`src/rtl/halt_pkg.sv`:
```
// Shared encodings for the halt sequencer: exit causes, FSM states and the
// cause arbitration used when a trapping instruction retires.
package halt_pkg;

    typedef enum logic [1:0] {
        CAUSE_NONE    = 2'd0,
        CAUSE_BREAK   = 2'd1,
        CAUSE_UNKNOWN = 2'd2,
        CAUSE_TIMEOUT = 2'd3
    } cause_e;

    typedef enum logic [1:0] {
        ST_RUN    = 2'd0,
        ST_DRAIN  = 2'd1,
        ST_REPORT = 2'd2,
        ST_HALTED = 2'd3
    } state_e;

    // GPR index holding the program exit code.
    localparam int unsigned A0 = 10;

    // A failed decode outranks ebreak when both flag the same instruction.
    function automatic cause_e commit_cause(input logic is_unknown, input logic is_break);
        if (is_unknown)
            return CAUSE_UNKNOWN;
        else if (is_break)
            return CAUSE_BREAK;
        else
            return CAUSE_NONE;
    endfunction

endpackage

```
`src/rtl/halt_ctrl_wdog.sv`:
```
// No-commit watchdog: a saturating idle counter that pulses o_expire on the
// cycle it reaches WDOG_CYCLES-1 without a clear. WDOG_CYCLES == 0 disables it.
module halt_wdog #(
    parameter int unsigned WDOG_CYCLES = 100000
) (
    input  logic clk,
    input  logic reset,
    input  logic i_enable,
    input  logic i_clear,
    output logic o_expire
);

    localparam logic [31:0] LAST = (WDOG_CYCLES == 0) ? 32'd0 : 32'(WDOG_CYCLES - 1);

    logic [31:0] r_count;

    // NOTE: sequential state uses non-blocking assignments so every register
    // samples the pre-edge values; blocking here would create order-dependent races.
    always_ff @(posedge clk) begin
        if (reset || i_clear || !i_enable)
            r_count <= '0;
        else if (r_count != '1)
            r_count <= r_count + 32'd1;
    end

    assign o_expire = (WDOG_CYCLES != 0) && i_enable && !i_clear && (r_count == LAST);

endmodule

```
`src/rtl/halt_ctrl.sv`:
```
// Trap/halt sequencer: arbitrates ebreak, unknown-instruction and watchdog
// halts, stalls fetch, drains memory, then hands out a latched exit record.
module halt_ctrl #(
    parameter int unsigned WDOG_CYCLES = 100000,
    parameter int unsigned DRAIN_MAX   = 64,
    parameter int unsigned XLEN        = 32
) (
    input  logic            clk,
    input  logic            reset,
    input  logic            commit_valid,
    input  logic [XLEN-1:0] commit_pc,
    input  logic            is_break_out,
    input  logic            is_unknown_instruction,
    input  logic [XLEN-1:0] a0_value,
    input  logic            mem_busy,
    input  logic            halt_ack,
    output logic            stall_o,
    output logic            halt_valid,
    output logic [1:0]      halt_cause,
    output logic [XLEN-1:0] halt_pc,
    output logic [XLEN-1:0] halt_code,
    output logic            good_trap,
    output logic            halted
);
    import halt_pkg::*;

    localparam logic [31:0] DRAIN_LAST = (DRAIN_MAX == 0) ? 32'd0 : 32'(DRAIN_MAX - 1);

    state_e          r_state;
    state_e          w_state_next;
    cause_e          r_cause;
    cause_e          w_cause_next;
    logic [XLEN-1:0] r_pc;
    logic [XLEN-1:0] w_pc_next;
    logic [XLEN-1:0] r_code;
    logic [XLEN-1:0] r_last_pc;
    logic [31:0]     r_drain_cnt;
    logic            r_good;

    logic            w_trap;
    logic            w_wdog_enable;
    logic            w_wdog_expire;
    logic            w_capture;
    logic            w_drain_inc;
    logic            w_enter_report;
    logic            w_drain_to;

    assign w_trap        = commit_valid && (is_unknown_instruction || is_break_out);
    assign w_wdog_enable = (r_state == ST_RUN);

    halt_wdog #(
        .WDOG_CYCLES(WDOG_CYCLES)
    ) u_wdog (
        .clk     (clk),
        .reset   (reset),
        .i_enable(w_wdog_enable),
        .i_clear (commit_valid),
        .o_expire(w_wdog_expire)
    );

    always_ff @(posedge clk) begin
        if (reset)
            r_state <= ST_RUN;
        else
            r_state <= w_state_next;
    end

    // NOTE: every signal driven here gets a default first; a path that leaves
    // one unassigned would infer a latch.
    always_comb begin
        w_state_next   = r_state;
        w_cause_next   = r_cause;
        w_pc_next      = r_pc;
        w_capture      = 1'b0;
        w_drain_inc    = 1'b0;
        w_enter_report = 1'b0;
        w_drain_to     = 1'b0;

        case (r_state)
            ST_RUN: begin
                // A commit also clears the watchdog, so a trap always beats a timeout.
                if (w_trap) begin
                    w_capture    = 1'b1;
                    w_cause_next = commit_cause(is_unknown_instruction, is_break_out);
                    w_pc_next    = commit_pc;
                    w_state_next = ST_DRAIN;
                end else if (w_wdog_expire) begin
                    w_capture    = 1'b1;
                    w_cause_next = CAUSE_TIMEOUT;
                    w_pc_next    = r_last_pc;
                    w_state_next = ST_DRAIN;
                end
            end
            ST_DRAIN: begin
                if (!mem_busy) begin
                    w_enter_report = 1'b1;
                    w_state_next   = ST_REPORT;
                end else if (r_drain_cnt == DRAIN_LAST) begin
                    w_enter_report = 1'b1;
                    w_drain_to     = 1'b1;
                    w_state_next   = ST_REPORT;
                end else begin
                    w_drain_inc = 1'b1;
                end
            end
            ST_REPORT: begin
                if (halt_ack)
                    w_state_next = ST_HALTED;
            end
            ST_HALTED: begin
                w_state_next = ST_HALTED;
            end
            default: begin
                w_state_next = ST_RUN;
            end
        endcase
    end

    always_ff @(posedge clk) begin
        if (reset) begin
            r_cause     <= CAUSE_NONE;
            r_pc        <= '0;
            r_code      <= '0;
            r_last_pc   <= '0;
            r_drain_cnt <= '0;
            r_good      <= 1'b0;
        end else begin
            if (commit_valid)
                r_last_pc <= commit_pc;
            if (w_capture) begin
                r_cause     <= w_cause_next;
                r_pc        <= w_pc_next;
                r_code      <= a0_value;
                r_drain_cnt <= '0;
            end
            if (w_drain_inc)
                r_drain_cnt <= r_drain_cnt + 32'd1;
            // A forced drain means memory may be inconsistent, so it never reports a good trap.
            if (w_enter_report)
                r_good <= (r_cause == CAUSE_BREAK) && (r_code == '0) && !w_drain_to;
        end
    end

    assign stall_o    = (r_state != ST_RUN);
    assign halt_valid = (r_state == ST_REPORT);
    assign halted     = (r_state == ST_HALTED);
    assign halt_cause = r_cause;
    assign halt_pc    = r_pc;
    assign halt_code  = r_code;
    assign good_trap  = r_good;

endmodule

```
`config.mk`:
```
export PLATFORM = asap7
export DESIGN_NAME = halt_ctrl
export DESIGN_NICKNAME = d
export VERILOG_FILES = /design/src/rtl/halt_pkg.sv /design/src/rtl/halt_ctrl_wdog.sv /design/src/rtl/halt_ctrl.sv
export SDC_FILE = /design/constraint.sdc
export NUM_CORES = 1
export LEC_CHECK = 0
export BUFFER_PORTS_ARGS = -buffer_cell BUFx2_ASAP7_75t_R
export CAP_MARGIN = 10
export CORE_ASPECT_RATIO = 0.7
export CORE_MARGIN = 2
export CORE_UTILIZATION = 30
export CORNER = TC
export DETAILED_ROUTE_END_ITERATION = 8
export PLACE_DENSITY = 0.47
export SLEW_MARGIN = 20
export SYNTH_ARGS = -nofsm -noshare
export SYNTH_HDL_FRONTEND = slang
export SYNTH_SLANG_ARGS = --single-unit
```
`constraint.sdc`:
```
# times in ps, capacitances in fF
create_clock -name clk -period 440 [get_ports clk]
set_input_delay 44 -clock clk [delete_from_list [all_inputs] [get_ports clk]]
set_output_delay 44 -clock clk [all_outputs]
set_load 0.5 [all_outputs]
```
==> key figures, run 1 <==
Worst setup path
  – Worst setup EP type: flip-flop
  – Reg2Reg Capture Point: r_drain_cnt[30]$_SDFFE_PP0P_
  – Register-to-register setup slack: 53 ps
  – Data arrival, critical path: 451 ps
  – CP Max Fanout: 8
  – Critical path launch point type: flip-flop
  – RR Startpoint: r_drain_cnt[2]$_SDFFE_PP0P_
  – Critical Path RT: 505 ps
  – WS Path Type: reg -> reg
  – R2r worst-path depth: 6

Power
  – Pleak: 123 nW
  – Sequential power share: 40.5%
  – Clock share of power: 45.8%
  – Logic pwr share: 13.7%
  – Switch share: 24.8%
  – Internal: 0.946 mW
  – VDD IR max: 3420 uV
  – Pwr Density: 9340 nW/um^2
  – Sw Pwr: 0.312 mW

Final layout
  – Area grow syn2layout: 19.2%
  – Final Cell Area: 135 sq um
  – Fin cells: 1,115
  – Share of cells above drive strength 1: 43.7%
  – Fin nets: 1,055
  – Fill cells: 1,781
  – Antenna diodes: 0

Floorplan
  – # rows: 59
  – Io pins: 141
  – Initial Util: 30.7%
  – Die width: 27.2 microns
  – Core Box Area: 368 sq um
  – Die H: 20.2 microns
  – Die footprint: 551 sq um

Global route
  – Grt total ovfl: 0
  – Vias in the first global route: 7,643
  – Total GRT Usage: 6.02%
  – First-pass GRT wire length: 4200 microns
  – Largest net degree at the start of global routing: 72

Timing
  – Setup TNS: 0 ps
  – Period utilization: 87.8%
  – Max Freq: 2590 MHz
  – Slew at the pin with the worst max-slew slack: 235 ps
  – Final Max Slew Viols: 0
  – Final Setup Violations: 0
  – RSZ-0062 raised after global routing: false
  – Fin. Hold Viols: 0
  – Clock skew: 6.85 ps
  – Minimum clock period: 387 ps
  – Worst slew margin: 26.4%
  – WHS: 2.86 ps

Logic synthesis
  – Sequential area share after synthesis: 42.6%
  – Mapped Nets: 906
  – Synth warn: 1
  – Ys async rst share: 0%
  – Synth Area per Inst: 0.135 sq um
  – Area contributors post-synth: DFFHQNx1 (43%), OA211x2 (11%), NAND2x1 (5.6%)
  – Cell with the most instances after synthesis: DFFHQNx1
  – Synth Instances: 835
  – Yosys reg bits: 165
  – Post-synth top area share: 42.6%
  – Cell variety after synth: 28
  – Synth top cells by count: DFFHQNx1 (165), OA211x2 (106), INVx1 (90)
  – Post-synthesis instance area: 113 sq um
  – Leading area contributor after synthesis: DFFHQNx1
  – Synth Flop Type: DFFHQNx1

CTS
  – Clock-pin slew on the worst setup and hold paths: 14 ps
  – CTS tree: done
  – Clock sinks: 165
  – H-tree levels: 4
  – Later-pin clock latency in the skew report: 80 ps
  – Clock tree root buffer cell: BUFx8
  – Clk buf depth: 2
  – TritonCTS buffer count: 17

Min path
  – Hold path cells: 2
  – Hold endpoint: r_last_pc[1]$_SDFFE_PP0P_
  – Min-delay src: commit_pc[1]
  – Worst min path class: in -> reg

Placed design
  – Final HPWL DP: 1950 microns
  – Placed Area: 124 sq um
  – Placed insts: 1,052
  – Buffers on Ports: 140
  – Routability cong.: 0.538

Route
  – Drt wl/cell: 2.48 microns
  – Total Routed Length: 2760 microns
  – Initial DRC count: 171
  – Vias: 8,175
  – Drt pass-1 iters: 4
  – Average via count per standard cell: 7.33
  – DR DRC count: 0
  – DRT antenna net count: 0

Outcome
  – Status: completed

Job
  – Max cap viols: 0
-- cells by family after synthesis --
logic type / count (synthesis) / share of synthesized area (%)
simple gates: 269 / 22.1
compound gates: 237 / 25.8
flops: 165 / 42.6
buf+inv: 148 / 7.25
xor+xnor: 16 / 2.27
-- routing by layer --
metal | wire, microns | up-vias | GRT usage [%]
M1 | - | 3268 | -
M6 | 0 | 0 | 0
M7 | 0 | - | 0
M3 | 1120 | 319 | 9.89
M2 | 1260 | 4492 | 14.5
M5 | 119 | 0 | 2.05
M4 | 259 | 96 | 3.38
-- area by class of cell --
| cell class | instances | area [sq um] | share of cell area (%) |
|---|---|---|---|
| multi-input combinational | 522 | 56.8 | 42.1 |
| sequential | 165 | 48.1 | 35.7 |
| timing repair buffer | 188 | 14.2 | 10.5 |
| clock buffer | 22 | 7.26 | 5.39 |
| inverter | 90 | 3.97 | 2.94 |
| tap | 118 | 3.44 | 2.55 |
| clock inverter | 10 | 1.09 | 0.811 |
-- per-stage QoR --
step           power (mW)  worst slack, ps  util (%)
6_report             1.26             53.5      36.6
5_1_grt              1.29             37.0      36.6
4_1_cts              1.27             54.9      36.5
3_5_place_dp        0.693             56.9      33.7
3_3_place_gp        0.694             61.0      33.7
2_1_floorplan       0.637             86.0         -
-- repair_timing --
| item | CTS | global route |
|---|---|---|
| setup buffers | 0 | 0 |
| endpoints found under the hold margin | 28 | 4 |
| hold buffers | 27 | 4 |
| gates resized for setup | 0 | 0 |
-- how the worst max path moves through the flow --
stage / from / to / slack, ps
CTS: r_drain_cnt[2]$_SDFFE_PP0P_ / r_drain_cnt[30]$_SDFFE_PP0P_ / 55
floorplan: u_wdog.r_count[0]$_SDFFE_PP0P_ / u_wdog.r_count[30]$_SDFFE_PP0P_ / 86
global placement: u_wdog.r_count[0]$_SDFFE_PP0P_ / u_wdog.r_count[23]$_SDFFE_PP0P_ / 61
detailed placement: u_wdog.r_count[0]$_SDFFE_PP0P_ / u_wdog.r_count[25]$_SDFFE_PP0P_ / 57
global route: u_wdog.r_count[0]$_SDFFE_PP0P_ / u_wdog.r_count[13]$_SDFFE_PP0P_ / 37
finish: r_drain_cnt[2]$_SDFFE_PP0P_ / r_drain_cnt[30]$_SDFFE_PP0P_ / 53
-- flip-flops by register name, summed over array words and instances (netlist names) --
name / flops
r_drain_cnt: 32
good_trap: 1
halt_cause: 2
halt_pc: 32
r_last_pc: 32
halt_code: 32
r_state: 2
u_wdog.r_count: 32
-- worst max-delay path, cell delays in order, from the launching register on --
cell and delay [ps]:
DFFHQNx1 65, OR5x1 70, OR5x1 76, OR4x1 53
OR5x1 51, XOR2x2 35, AND2x2 19
-- power by group through the flow --
stage               clock, mW  combinational [mW]  sequential [mW]
CTS                     0.583               0.175            0.511
global placement            0               0.171            0.523
finish                  0.576               0.172            0.510
global route            0.597               0.185            0.512
floorplan                   0               0.118            0.519
detailed placement          0               0.170            0.523
-- placed cells by master (no fill, tap or decap), drive strengths merged, types with 26 or more instances in the layout --
master and count:
OR3 39, OAI21 32, OA211 106, OR4 26
NAND2 72, BUF 210, DFFHQN 165, OR2 48
OA21 27, INV 99, AOI211 35
Note: power is estimated with default switching activity, not from simulation.
==> inputs of run 2 (changes only) <==
- BUFFER_PORTS_ARGS: -buffer_cell BUFx2_ASAP7_75t_R -> default
- DONT_BUFFER_PORTS: default -> 1
- PLACE_DENSITY: 0.47 -> 0.43
==> run 2 against run 1 <==
Clock power down 2%; clock-buffer cell count is 1 higher; via count unchanged; clock skew is 1.1 ps higher; global-route usage is 0.071 points higher; first-iteration DRC count down 5.3%; sequential cell count stayed put; critical path depth unchanged; power shrank 2.6%; worst hold slack gained 0.25 ps; die area unchanged; sequential power is essentially flat; critical path type unchanged.
==> key figures, run 2 (synthesized netlist as in run 1, its figures left out) <==
Outcome
  – Status: completed

Timing
  – RSZ-0062 raised after global routing: false
  – Minimum clock period: 389 ps
  – Setup TNS: 0 ps
  – Worst slew margin: 23.6%
  – Setup ws final: 51.1 ps
  – Fin. Hold Viols: 0
  – Max Freq: 2570 MHz
  – Clock skew: 7.91 ps
  – Final Max Slew Viols: 0
  – Final Setup Violations: 0
  – Slew at the pin with the worst max-slew slack: 244 ps
  – Period utilization: 88.4%

Placed design
  – Routability cong.: 0.546
  – Buffers on Ports: 0
  – Placement Setup Slack: 53.8 ps
  – Final HPWL DP: 1920 microns

Route
  – Average via count per standard cell: 7.83
  – Drt wl/cell: 2.70 microns
  – DR DRC count: 0
  – Drt pass-1 iters: 4
  – DRT antenna net count: 0
  – Vias: 8,175
  – Total Routed Length: 2820 microns
  – Initial DRC count: 162

Floorplan
  – Initial Util: 30.7%
  – Io pins: 141
  – # rows: 59
  – Die width: 27.2 microns
  – Die footprint: 551 sq um
  – Core Box Area: 368 sq um
  – Die H: 20.2 microns

Power
  – VDD IR max: 3510 uV
  – Pwr Density: 9470 nW/um^2
  – Pleak: 116 nW

Job
  – Max cap viols: 0

CTS
  – CTS tree: done
  – Clock tree root buffer cell: BUFx8
  – Clk buf depth: 2
  – Clock sinks: 165
  – CTS Hold Bufs: 102
  – # Post-CTS Setup Buffers: 0
  – Clock-pin slew on the worst setup and hold paths: 14 ps
  – H-tree levels: 4
  – TritonCTS buffer count: 17
  – Later-pin clock latency in the skew report: 83 ps

Min path
  – Worst min path class: in -> reg

Worst setup path
  – CP Capture Point: r_drain_cnt[30]$_SDFFE_PP0P_
  – Setup crit start: r_drain_cnt[2]$_SDFFE_PP0P_
  – Reg2Reg Capture Point: r_drain_cnt[30]$_SDFFE_PP0P_
  – R2r worst-path depth: 6
  – WS Path Type: reg -> reg
  – Worst setup EP type: flip-flop
  – Critical Path RT: 505 ps
  – CP Max Fanout: 9
  – Register-to-register setup slack: 51 ps
  – RR Startpoint: r_drain_cnt[2]$_SDFFE_PP0P_
  – Data arrival, critical path: 454 ps
  – Critical path launch point type: flip-flop

Final layout
  – Share of cells above drive strength 1: 39.4%
  – Most frequent cells in the layout: DFFHQNx1 (165), OA211x2 (106), BUFx2 (102)
  – Fill cells: 1,652
  – Antenna diodes: 0
  – Fin nets: 984
  – Final Util: 35.2%
  – Area grow syn2layout: 14.6%
  – Most common cell after layout, fill and taps aside: DFFHQNx1

Global route
  – Total GRT Usage: 6.09%
  – Largest net degree at the start of global routing: 67
  – Vias in the first global route: 7,567
  – Grt total ovfl: 0
  – First-pass GRT wire length: 4240 microns
## run 2: cell count changes in the layout (fill, tap and decap cells not counted), sizes merged
cell / change
INV: -1
BUF: -70
## run 2: area by class of cell
type / instances / area [sq um] / share of cell area, %
Multi-Input combinational cell: 522 / 56.8 / 43.8
Sequential cell: 165 / 48.1 / 37.1
Timing Repair Buffer: 117 / 9.08 / 7.01
Clock buffer: 23 / 7.10 / 5.48
Inverter: 90 / 3.97 / 3.06
Tap cell: 118 / 3.44 / 2.66
Clock inverter: 9 / 1.09 / 0.844
## run 2: stage by stage
stage / cells / area [sq um] / hold slack, ps / power (mW)
2_1_floorplan: 835 / 113 / 56.1 / 0.637
4_1_cts: 1044 / 130 / 0.323 / 1.24
3_3_place_gp: 910 / 114 / 50.0 / 0.653
5_1_grt: 1044 / 130 / 0.108 / 1.26
3_5_place_dp: 910 / 114 / 48.3 / 0.654
6_report: 1044 / 130 / 3.11 / 1.23
## run 2: power by group
group / internal, mW / switching (mW)
combinational: 0.0731 / 0.0775
clock: 0.357 / 0.208
sequential: 0.489 / 0.0216
## run 2: worst max-delay path: stages (launching register included)
cell      delay, ps
DFFHQNx1         65
OR5x1            70
OR5x1            79
OR4x1            54
OR5x1            51
XOR2x2           35
AND2x2           19
## run 2: worst min path at each step
stage | start | endpoint | slack, ps | cells after the start
after global routing | is_unknown_instruction | halt_cause[1]$_SDFFE_PP0P_ | 0.1 | 2
after floorplan | u_wdog.r_count[31]$_SDFFE_PP0P_ | u_wdog.r_count[31]$_SDFFE_PP0P_ | 56 | 1
after CTS | a0_value[28] | halt_code[28]$_SDFFE_PP0P_ | 0.3 | 2
after detailed placement | reset | halt_pc[0]$_SDFFE_PP0P_ | 48 | 1
final | is_unknown_instruction | halt_cause[1]$_SDFFE_PP0P_ | 3 | 2
after global placement | reset | halt_cause[0]$_SDFFE_PP0P_ | 50 | 1
## run 2: routing by layer
layer	wire length [microns]	up-vias	GRT usage, %
M1	-	3126	-
M2	1200	4537	14.1
M3	1220	408	10.9
M4	264	104	2.97
M5	138	0	2.02
M6	0	0	0
M7	0	-	0
